<file path="config.mk">
export PLATFORM = ihp-sg13g2
export DESIGN_NAME = arb8_grant_ctrl
export DESIGN_NICKNAME = d
export VERILOG_FILES = /design/src/rtl/arb8_grant_ctrl.sv
export SDC_FILE = /design/constraint.sdc
export NUM_CORES = 1
export LEC_CHECK = 0
export ABC_AREA = 0
export BUFFER_PORTS_ARGS = -buffer_cell sg13g2_buf_2
export CORE_AREA = 22 22 85 88
export DETAILED_ROUTE_END_ITERATION = 10
export DIE_AREA = 0 0 107 110
export MAX_ROUTING_LAYER = Metal4
export PLACE_DENSITY = 0.74
export SYNTH_ARGS = -nofsm -noshare
export SYNTH_HDL_FRONTEND = slang
export SYNTH_SLANG_ARGS = --single-unit
</file>
<file path="constraint.sdc">
create_clock -name clk -period 1.4 [get_ports clk]
set_input_delay 0.42 -clock clk [delete_from_list [all_inputs] [get_ports clk]]
set_output_delay 0.42 -clock clk [all_outputs]
set_load 0.03 [all_outputs]
</file>
<file path="src/rtl/arb8_grant_ctrl.sv">
// Eight-requester arbiter: registered one-hot grant with hold timeout and one gap cycle.
// Define ARB_RR_EN for round-robin priority; otherwise index 7 always wins.
module arb8_grant_ctrl #(
  parameter int unsigned MAX_HOLD = 16
) (
  input  logic       clk,
  input  logic       rst_n,
  input  logic [7:0] req,
  output logic [7:0] gnt,
  output logic [2:0] gnt_id,
  output logic       gnt_valid,
  output logic       timeout
);

  localparam int unsigned CntW = (MAX_HOLD > 0) ? $clog2(MAX_HOLD + 1) : 1;
  localparam logic [CntW-1:0] HoldMax  = CntW'(MAX_HOLD);
  localparam logic [CntW-1:0] HoldLast = CntW'((MAX_HOLD == 0) ? 0 : MAX_HOLD - 1);

  localparam logic [1:0] StIdle  = 2'd0;
  localparam logic [1:0] StGrant = 2'd1;
  localparam logic [1:0] StGap   = 2'd2;

  logic [1:0]      state_q, state_d;
  logic [7:0]      gnt_q, gnt_d;
  logic [2:0]      id_q, id_d;
  logic [CntW-1:0] hold_q, hold_d;
  logic            timeout_q, timeout_d;
  logic [2:0]      win_id;

`ifdef ARB_RR_EN
  logic [2:0] last_q, last_d;

  // Later iterations override earlier ones, so last-1 ends up with top priority.
  always_comb begin
    win_id = 3'd0;
    for (int k = 8; k >= 1; k--) begin
      if (req[3'(last_q - 3'(k))]) win_id = 3'(last_q - 3'(k));
    end
  end
`else
  // Highest requesting index wins because it is assigned last.
  always_comb begin
    win_id = 3'd0;
    for (int i = 0; i < 8; i++) begin
      if (req[i]) win_id = 3'(i);
    end
  end
`endif

  always_comb begin
    state_d   = state_q;
    gnt_d     = gnt_q;
    id_d      = id_q;
    hold_d    = hold_q;
    timeout_d = 1'b0;
`ifdef ARB_RR_EN
    last_d    = last_q;
`endif
    case (state_q)
      StIdle: begin
        if (|req) begin
          gnt_d   = 8'(1) << win_id;
          id_d    = win_id;
          hold_d  = '0;
          state_d = StGrant;
`ifdef ARB_RR_EN
          last_d  = win_id;
`endif
        end
      end
      StGrant: begin
        hold_d = (hold_q == HoldMax) ? hold_q : hold_q + 1'b1;
        // An owner release takes precedence over a coincident timeout.
        if (!req[id_q]) begin
          gnt_d   = 8'h00;
          state_d = StGap;
        end else if ((MAX_HOLD != 0) && (hold_q == HoldLast)) begin
          gnt_d     = 8'h00;
          timeout_d = 1'b1;
          state_d   = StGap;
        end
      end
      StGap: begin
        state_d = StIdle;
      end
      default: begin
        gnt_d   = 8'h00;
        state_d = StIdle;
      end
    endcase
  end

  always_ff @(posedge clk or negedge rst_n) begin
    if (!rst_n) begin
      state_q   <= StIdle;
      gnt_q     <= 8'h00;
      id_q      <= 3'd0;
      hold_q    <= '0;
      timeout_q <= 1'b0;
    end else begin
      state_q   <= state_d;
      gnt_q     <= gnt_d;
      id_q      <= id_d;
      hold_q    <= hold_d;
      timeout_q <= timeout_d;
    end
  end

`ifdef ARB_RR_EN
  always_ff @(posedge clk or negedge rst_n) begin
    if (!rst_n) begin
      last_q <= 3'd0;
    end else begin
      last_q <= last_d;
    end
  end
`endif

  assign gnt       = gnt_q;
  assign gnt_id    = id_q;
  assign gnt_valid = |gnt_q;
  assign timeout   = timeout_q;

endmodule
</file>
Word level (Yosys, flattened, before mapping)
Cells that the tools add are included.
{ "totals": {"regBits": 19, "inputBits": 10, "output_inout_bits": 13} }
{ "classes": {"n_addsub": 1, "order_cmp": 1, "n_eq_ne": 7, "shift": 1, "mux": 23, "bitwise": 1, "n_reduce_logical": 8} }
{ "op_table": {"columns": ["op", "count"], "rows": [
  ["two-way mux 8 bit", 3],
  ["one-hot mux 8 bit (3 select lines)", 1],
  ["OR reduction 8 bit", 2],
  ["two-way mux 3 bit", 4],
  ["two-way mux 2 bit", 5],
  ["two-way mux 5 bit", 2],
  ["one-hot mux 5 bit (2 select lines)", 1],
  ["<< shifter 1 x 3 -> 8 bit (first input constant)", 1],
  ["AND reduction 3 bit", 2],
  ["adder 5 x 1 -> 5 bit (second input constant)", 1],
  ["equality test 5 x 4 -> 1 bit (second input constant)", 1],
  ["equality test 5 bit (second input constant)", 1],
  ["two-way mux 1 bit", 5],
  ["less-than comparator 3 x 4 -> 1 bit (second input constant)", 1],
  ["inequality test 2 bit (second input constant)", 2],
  ["one-hot mux 2 bit (2 select lines)", 1],
  ["AND reduction 2 bit", 2],
  ["binary-select mux 1 bit (select 3 bit)", 1],
  ["inequality test 3 bit (second input constant)", 1],
  ["equality test 2 x 1 -> 1 bit (second input constant)", 1],
  ["equality test 2 bit (second input constant)", 1],
  ["zero test 2 bit", 1],
  ["nonzero test 2 bit", 1],
  ["inverter 1 bit", 1]
]} }

Longest topological paths before layout
Gate-level depths: netlist of run 1.
{ "logic_depth": {"ltp_word": 10, "mapped_depth": 6} }

Worst setup path after synthesis of run 1
Ideal clock, no wire load.
{ "synth_path": {"path_type": "input-to-reg", "start": "in req[0]", "end": "reg gnt_q[0], in the netlist gnt[0]", "t_arrival_ns": 1.130, "setup_slack_ns": 0.147, "cell_stages": 6, "path_buffers": 1, "path_cell_list": "mux2_2 -> nor3_2 -> nor4_2 -> a221oi_1 -> buf_4 -> mux2_1"} }
{ "synth_between": {"elab_chain_cells": 4, "word_cells_on_any_way": 8, "classes_between": "eq/ne (2); mux (4); reduce/logical (2)"} }
{ "synth_rtl": {"columns": ["item", "line_no", "text"], "rows": [
  ["start, declared", "8", "input logic [7:0] req,"],
  ["binary-select mux 1 bit (select 3 bit)", "74", "if (!req[id_q]) begin"],
  ["two-way mux 1 bit (implied by the code)", "74", null],
  ["inequality test 3 bit (no source line) / two-way mux 8 bit (equally long branches)", null, null],
  ["AND reduction 3 bit (no source line) / one-hot mux 8 bit (3 select lines) (equally long branches)", null, null],
  ["end signal, assigned", "102", "gnt_q <= gnt_d;"],
  ["end, declared", "24", "logic [7:0] gnt_q, gnt_d;"]
]} }
Several ways; a longest one is shown, not always the timed one. The select of a mux whose other input is x is not followed.
A chain may end at the register's enable or synchronous reset.

Worst setup path in the final report of run 1
{ "layout_path": {"start": "in req[3]", "end": "reg hold_q[1]"} }
{ "layout_between": {"elab_chain_cells": 3} }
{ "layout_rtl": {"columns": ["item", "line_no", "text"], "rows": [
  ["OR reduction 8 bit", "61", "if (|req) begin"],
  ["inequality test 2 bit (no source line)", null, null],
  ["AND reduction 3 bit (no source line)", null, null],
  ["end signal, assigned", "104", "hold_q <= hold_d;"],
  ["end, declared", "26", "logic [CntW-1:0] hold_q, hold_d;"]
]} }
Every way passes these cells.

==> results of run 1 <==
==> flip-flops by register name, summed over array words and instances, names as in the netlist <==
name and cells:
gnt 8, hold_q 5, gnt_id 3, state_q 2, timeout 1
==> cells in the mapped netlist <==
cell      number  area, um^2
o21ai_1       20         181
dfrbpq_1      19         931
inv_1         13        70.8
nand2_1       10        72.6
nor2_1         8        58.1
a21oi_1        6        54.4
nand2b_1       5        45.4
nor4_2         4        87.1
or2_1          4        36.3
nand3_1        3        27.2
nor4_1         3        32.7
mux2_1         2        36.3
mux2_2         2        39.9
nand3b_1       2        25.4
nor2b_1        2        18.1
nor3_2         2        32.7
a21o_1         1        12.7
a221oi_1       1        14.5
and2_1         1        9.07
and2_2         1        10.9
and4_1         1        14.5
buf_4          1        14.5
nand4_1        1        10.9
nor2b_2        1        12.7
nor3_1         1        9.07
xor2_1         1        14.5
==> placed cells by master, fill, tap and decap left out, types with 3 or more instances in the layout <==
| cell | synthesis | layout |
|---|---|---|
| nor4_1 | 3 | 3 |
| nand2_1 | 10 | 10 |
| dfrbpq_1 | 19 | 19 |
| nor4_2 | 4 | 4 |
| or2_1 | 4 | 4 |
| buf_1 | 0 | 7 |
| a21oi_1 | 6 | 6 |
| o21ai_1 | 20 | 20 |
| inv_1 | 13 | 14 |
| nand2b_1 | 5 | 5 |
| buf_2 | 0 | 31 |
| nor2_1 | 8 | 8 |
| nand3_1 | 3 | 3 |
==> how the worst min path moves through the flow <==
stage	to	slack [ns]	cells past startpoint
after CTS	gnt[2]$_DFFE_PN0P_	0.32	2
after detailed placement	gnt[3]$_DFFE_PN0P_	0.30	2
final	gnt[2]$_DFFE_PN0P_	0.32	2
after global routing	gnt[1]$_DFFE_PN0P_	0.33	2
after floorplan	hold_q[3]$_DFFE_PN0P_	0.29	2
after global placement	gnt[2]$_DFFE_PN0P_	0.30	2
==> stage by stage <==
stage	power [mW]	hold WS [ns]	instance area, um^2
CTS	1.82	0.323	2200
finish	1.80	0.319	2200
global placement	1.61	0.300	2140
floorplan	1.44	0.293	1870
detailed placement	1.63	0.303	2140
global route	1.91	0.335	2200
==> worst max-delay path: cells and delay by family <==
kind	cells	cell delay (ns)
AO/OA/AOI/OAI	3	0.42
AND/OR/NAND/NOR	2	0.31
buffers and inverters	2	0.15
==> cell families (layout without fill, tap and decap cells) <==
family	after synthesis	count (layout)	synth area share (%)
AOI/OAI and AO/OA	28	28	14.1
xor gates and xnor gates	1	1	0.775
buffers and inverters	14	52	4.55
DFF	19	19	49.7
muxes	4	4	4.07
and+or+nand+nor	49	49	26.8
==> final cells by class <==
class | count | share of cell area (%)
Multi-Input combinational cell | 82 | 39.0
Clock buffer | 5 | 2.07
Clock inverter | 1 | 0.248
Timing Repair Buffer | 33 | 13.1
Inverter | 13 | 3.22
Sequential cell | 19 | 42.4
==> metal layers <==
layer | vias up | GRT usage [%] | part of all wire (%)
Metal4 | 0 | 0 | 1.7
Metal1 | 486 | - | -
Metal5 | - | - | 0
Metal2 | 373 | 11.4 | 58
Metal3 | 13 | 6.62 | 40
==> where the power goes <==
group | switching (mW) | internal [mW]
Combinational | 0.346 | 0.251
Sequential | 0.108 | 0.912
Clock | 0.114 | 0.0732
==> flow_summary.toml, run 1 <==
[sta]
setup_tns_ns = 0
worstMarginPinSlew_ns = 0.266
setup_slack_ns = 0.166
skew_ns = 0.0121
rsz0062_at_grt = "false"
timing.fmax_mhz = 811
finalSetupViolCount = 0
final_hold_viol_count = 0
final.min_clock_period_ns = 1.23
drv_slew = 0
slew_headroom_pct = 89.4
fanout_violations = 0
fin_crit_sh_pct = 88.1

[setup_path]
rr_worst_depth = 6
start_kind = "input port"
timing.rr.end = "gnt[7]$_DFFE_PN0P_"
worstSetupStartpoint = "req[3]"
cp_cell_sequence = "buf_2, buf_1, nor4_2, nand2_1, o21ai_1, o21ai_1, o21ai_1"
arrival_ns = 1.29
cp_common_cell = "o21ai_1"
critPathMaxFanout = 5
cp-endpoint = "hold_q[1]$_DFFE_PN0P_"
cp-end-kind = "flip-flop"
critPathMaxStageDelay_ns = 0.25
critPathRequiredTime_ns = 1.46
ff2ff_setup_slack_ns = 0.17
worstSetupPathType = "input port to flip-flop"
rr_startpoint = "gnt_id[2]$_DFFE_PN0P_"
crit_slowest_cell = "o21ai_1"

[die]
io_pins = 23
initial_utilization_pct = 46.3
die_w_um = 107
core-area_um2 = 4040
tap_cells = 0
std_cell_rows = 17
die-area_um2 = 11800
die_y_um = 110

[yosys]
yosysSeqAreaShare_pct = 49.7
avgSynthCellArea_um2 = 16.3
yosys_warnings = 1
yosysUniqueCellTypes = 26
syn_inst = 115
ys_ff_latch = 19
synthesis.nets = 125
synth_area_um2 = 1870

[grt]
antenna_found_initial = 0
grt_overflow_total = 0
grt_pass1_wl_um = 5520
grt_max_degree = 9
grtUsageTotal_pct = 6.07
grt_pass1_vias = 898

[clock_tree]
cts_buffers = 5
cts.clk_slew.worst_paths_ns = 0.07
postCtsHoldBufs = 0
clk_path_buf_depth = 2
h-tree-depth = 2
cts_setup_buffers = 0
cts.repair.resized = 0
clock-sinks = 19
cts_root_buf = "buf_2"
clkLatencyLatePin_ns = 0.19
cts_tree = "built"

[layout]
nets = 164
regArea_um2 = 931
multi_input_area_um2 = 856
fill_cells = 241
diodes = 0
syn2layout_area_growth_pct = 17.2
fin_cells = 153
final_util_pct = 54.3
drive_above_1_share_pct = 26.8

[detailed_routing]
drt.antenna.violating_nets = 0
drt-total-wl_um = 3430
first_iter_violations = 69
wl_metal2_um = 1980
drc = 0
wl_per_cell_um = 22.4
wl_metal4_um = 58
wl_metal3_um = 1390
vias_per_cell = 5.70
first_pass_iters = 4
vias = 872

[placement]
gp_congestion = 0.563
io_buffer_count = 22
placed_cells = 147
place_ws_ns = -0.00596
dp_hpwl_um = 2750

[hold_path]
min_from = "gnt[2]$_DFFE_PN0P_"
min_path_type = "flip-flop to flip-flop"

[job]
maxCapViolCount = 0

[power_and_ir_drop]
ir_drop_v = 0.00571
powerDensity_nw_per_um2 = 821
leakage_nw = 124

[run_status]
status = "completed"
Power figures use the tool's default switching activity.
==> inputs of run 2 (changes only) <==
CORE_AREA = default   (was 22 22 85 88)
CORE_MARGIN = 22   (was default)
CORE_UTILIZATION = 28   (was default)
CTS_CLUSTER_DIAMETER = 50   (was default)
DIE_AREA = default   (was 0 0 107 110)
GPL_ROUTABILITY_DRIVEN = 0   (was default)
PLACE_DENSITY = 0.48   (was 0.74)
==> flow_summary.toml, run 2 (synthesized netlist as in run 1, its figures left out) <==
[run_status]
status = "completed"

[detailed_routing]
wl_metal2_um = 1910
wl_metal4_um = 36
first_pass_iters = 4
vias = 897
drt-total-wl_um = 3680
first_iter_violations = 43
wl_metal3_um = 1730
vias_per_cell = 5.86
wl_per_cell_um = 24.0
drt.antenna.violating_nets = 0
drc = 0

[setup_path]
crit_slowest_cell = "dfrbpq_1"
start_kind = "flip-flop"
cp_cell_sequence = "mux2_2, nor3_2, nor4_2, a221oi_1, buf_2, o21ai_1"
critPathRequiredTime_ns = 1.47
rr_worst_depth = 6
critPathMaxStageDelay_ns = 0.27
arrival_ns = 1.28
critPathMaxFanout = 7
worstSetupPathType = "flip-flop to flip-flop"
cp-end-kind = "flip-flop"

[sta]
worstMarginPinSlew_ns = 0.276
slew_headroom_pct = 89.0
drv_slew = 0
fanout_violations = 0
final_hold_viol_count = 0
finalSetupViolCount = 0
fin_crit_sh_pct = 86.5
setup_tns_ns = 0
rsz0062_at_grt = "false"
skew_ns = 0.00514
timing.fmax_mhz = 826
final.min_clock_period_ns = 1.21
timing.hold.ws_ns = 0.319

[die]
std_cell_rows = 21
core-area_um2 = 6480
tap_cells = 0
io_pins = 23
die_y_um = 126
die_w_um = 126
initial_utilization_pct = 28.9
die-area_um2 = 15800

[grt]
grt_pass1_vias = 966
grtUsageTotal_pct = 4.86
antenna_found_initial = 0
grt_pass1_wl_um = 5900
grt_overflow_total = 0
grt_max_degree = 9

[layout]
drive_above_1_share_pct = 25.5
fill_cells = 434
design_area_um2 = 2220
final_cell_mix = "buf_2 (24), o21ai_1 (20), dfrbpq_1 (19)"
largest_reg_flops = 8
layout.cells.most_common = "buf_2"
diodes = 0
fin_cells = 153
nets = 164
syn2layout_area_growth_pct = 18.5

[placement]
dp_hpwl_um = 2990
io_buffer_count = 22
placed_area_um2 = 2140
placed_cells = 147

[hold_path]
holdPathStages = 2
min_path_type = "flip-flop to flip-flop"

[power_and_ir_drop]
leakage_nw = 273
comb_power_share_pct = 33.0
p_total_mw = 1.89
power.share.switching_pct = 30.7
powerDensity_nw_per_um2 = 851
ir_drop_v = 0.0167
clockPowerShare_pct = 13.4
seq_power_share_pct = 53.6
power_switching_mw = 0.580
p_int_mw = 1.31

[clock_tree]
postCtsHoldBufs = 0
clkLatencyLatePin_ns = 0.19
cts_root_buf = "buf_4"
cts.clk_slew.worst_paths_ns = 0.04
cts_tree = "built"
clk_path_buf_depth = 2
clock-sinks = 19
cts_setup_buffers = 0
cts_buffers = 5
h-tree-depth = 2
cts.repair.resized = 0

[job]
maxCapViolCount = 0
## run 2: critical path, delay by kind of cell, from the launching register on
kind                   cells  cell delay, ns
buffers and inverters      1            0.17
multiplexers               1            0.22
AO/OA/AOI/OAI              2            0.28
flip-flops                 1            0.27
AND/OR/NAND/NOR            2            0.16
## run 2: layout make-up
class	count	area, um^2	area share, %
multi-input combinational	82	856	38.6
sequential	19	931	41.9
clock buffer	5	72.6	3.27
inverter	13	70.8	3.19
timing repair buffer	33	283	12.8
clock inverter	1	5.44	0.245
## run 2: stage by stage
step / util (%) / setup slack [ns]
after floorplan: - / 0.147
after global placement: 33.1 / 0.0508
after detailed placement: 33.1 / 0.0153
after CTS: 34.3 / 0.188
after global routing: 34.3 / 0.0710
final: 34.3 / 0.189
## run 2: per-layer routing
metal	global-route usage (%)	share of wire, %	up-vias
Metal2	7.94	52	396
Metal5	-	0	-
Metal1	-	-	491
Metal3	6.19	47	10
Metal4	0	0.98	0
## run 2: final timing paths
kind                                            start               endpoint  slack (ns)
worst max-delay path            gnt_id[2]$_DFFE_PN0P_     gnt[1]$_DFFE_PN0P_        0.19
worst min-delay path               gnt[5]$_DFFE_PN0P_     gnt[5]$_DFFE_PN0P_        0.32
worst max register to register  gnt_id[2]$_DFFE_PN0P_     gnt[1]$_DFFE_PN0P_        0.19
worst min register to register     gnt[5]$_DFFE_PN0P_     gnt[5]$_DFFE_PN0P_        0.32
max in group asynchronous                       rst_n     gnt[5]$_DFFE_PN0P_        0.63
min in group asynchronous                       rst_n  hold_q[0]$_DFFE_PN0P_        0.48
## run 2: power by group through the flow
| stage | registers, mW | clock network [mW] | logic, mW |
|---|---|---|---|
| 6_report | 1.01 | 0.253 | 0.622 |
| 5_1_grt | 1.03 | 0.286 | 0.683 |
| 4_1_cts | 1.01 | 0.260 | 0.630 |
| 3_5_place_dp | 1.02 | 0 | 0.626 |
| 3_3_place_gp | 1.02 | 0 | 0.617 |
| 2_1_floorplan | 1.08 | 0 | 0.366 |
==> inputs of run 3 (changes only) <==
CORE_MARGIN = default   (was 22)
==> flow_summary.toml, run 3 (synthesized netlist as in run 1, its figures left out) <==
[power_and_ir_drop]
powerDensity_nw_per_um2 = 838
comb_power_share_pct = 33.0
power_switching_mw = 0.578
power.share.switching_pct = 30.6
ir_drop_v = 0.00871
leakage_nw = 271
clockPowerShare_pct = 13.3
seq_power_share_pct = 53.7
p_int_mw = 1.31

[setup_path]
crit_slowest_cell = "dfrbpq_1"
arrival_ns = 1.31
rr_worst_depth = 6
cp_cell_sequence = "mux2_1, o21ai_1, nor4_2, a221oi_1, buf_2, o21ai_1"
timing.rr.end = "gnt[3]$_DFFE_PN0P_"
cp_top_family = "compound AO/OA/AOI/OAI gates"
critPathRequiredTime_ns = 1.47
cp-end-kind = "flip-flop"
rr_startpoint = "gnt_id[2]$_DFFE_PN0P_"
worst-path-buf-inv = 1
ff2ff_setup_slack_ns = 0.15
critPathMaxFanout = 7
crit_cells = 6
critPathMaxStageDelay_ns = 0.27
cp_common_cell = "o21ai_1"
start_kind = "flip-flop"
worstSetupPathType = "flip-flop to flip-flop"

[hold_path]
holdPathStages = 2
min_path_type = "flip-flop to flip-flop"
min_from = "gnt[2]$_DFFE_PN0P_"
min_to = "gnt[2]$_DFFE_PN0P_"

[die]
initial_utilization_pct = 29.1
core-area_um2 = 6440
tap_cells = 0
die_w_um = 117
die-area_um2 = 13600
std_cell_rows = 21
die_y_um = 117
io_pins = 23

[clock_tree]
cts_root_buf = "buf_4"
cts_tree = "built"
h-tree-depth = 2
postCtsHoldBufs = 0
clk_path_buf_depth = 2
cts.repair.resized = 0
clkLatencyLatePin_ns = 0.19
clock-sinks = 19
cts_buffers = 5
cts.clk_slew.worst_paths_ns = 0.04
cts_setup_buffers = 0

[detailed_routing]
vias_per_cell = 5.89
wl_per_cell_um = 22.3
vias = 925
first_iter_violations = 49
first_pass_iters = 4
drt.antenna.violating_nets = 0
drt-total-wl_um = 3510
drc = 0

[sta]
slew_headroom_pct = 90.4
worstMarginPinSlew_ns = 0.240
final.min_clock_period_ns = 1.25
skew_ns = 0.00239
timing.fmax_mhz = 801
fanout_violations = 0
timing.hold.ws_ns = 0.317
fin_crit_sh_pct = 89.1
setup_tns_ns = 0
drv_slew = 0
finalSetupViolCount = 0
final_hold_viol_count = 0
rsz0062_at_grt = "false"

[grt]
grt_pass1_vias = 946
grt_pass1_wl_um = 5550
antenna_found_initial = 0
grtUsageTotal_pct = 5.09
grt_max_degree = 9
grt_overflow_total = 0

[layout]
drive_above_1_share_pct = 26.8
final_cell_mix = "buf_2 (27), o21ai_1 (20), dfrbpq_1 (19)"
final_util_pct = 35.0
nets = 168
design_area_um2 = 2250
diodes = 0
syn2layout_area_growth_pct = 20.3
largest_reg_flops = 8
layout.cells.most_common = "buf_2"

[run_status]
status = "completed"

[placement]
dp_hpwl_um = 2800
placed_area_um2 = 2180
io_buffer_count = 22

[job]
maxCapViolCount = 0
## run 3: changes by cell type in the layout (fill, tap and decap cells not counted)
cell / before / now
buf_2: 24 / 27
buf_1: 9 / 10
## run 3: worst max path at each step
stage | startpoint | end | slack [ns]
after floorplan | req[0] | gnt[0]$_DFFE_PN0P_ | 0.15
after global placement | req[7] | gnt[3]$_DFFE_PN0P_ | 0.04
after detailed placement | req[2] | gnt[1]$_DFFE_PN0P_ | 0.01
after CTS | gnt_id[2]$_DFFE_PN0P_ | gnt[3]$_DFFE_PN0P_ | 0.15
after global routing | gnt_id[2]$_DFFE_PN0P_ | gnt[6]$_DFFE_PN0P_ | 0.07
final | gnt_id[2]$_DFFE_PN0P_ | gnt[3]$_DFFE_PN0P_ | 0.15
## run 3: through the flow
stage | setup slack [ns] | std cells | power [mW]
after global placement | 0.0415 | 151 | 1.65
final | 0.152 | 157 | 1.89
after detailed placement | 0.0145 | 151 | 1.64
after global routing | 0.0680 | 157 | 1.99
after floorplan | 0.147 | 115 | 1.44
after CTS | 0.154 | 157 | 1.90
## run 3: worst register-to-register path, stage delays in order (launching register included)
cell	delay, ns
dfrbpq_1	0.27
mux2_1	0.20
o21ai_1	0.11
nor4_2	0.06
a221oi_1	0.22
buf_2	0.18
o21ai_1	0.08
## run 3: layout make-up
type | count | area, um^2
inverter | 13 | 70.8
timing repair buffer | 37 | 318
fill | 425 | 4190
multi-input combinational | 82 | 856
clock buffer | 5 | 72.6
clock inverter | 1 | 5.44
sequential | 19 | 931
## run 3: power by group through the flow
| stage | clock [mW] | combinational (mW) | sequential (mW) |
|---|---|---|---|
| 2_1_floorplan | 0 | 0.366 | 1.08 |
| 3_3_place_gp | 0 | 0.629 | 1.02 |
| 3_5_place_dp | 0 | 0.621 | 1.02 |
| 6_report | 0.251 | 0.623 | 1.01 |
| 4_1_cts | 0.259 | 0.631 | 1.01 |
| 5_1_grt | 0.281 | 0.685 | 1.03 |
## run 3: metal layers
metal   wire length (um)  vias to the layer above  track usage (%)
Metal2              1910                      417             9.39
Metal4                29                        0                0
Metal3              1560                       12             5.67
Metal5                 0                        -                -
Metal1                 -                      496                -
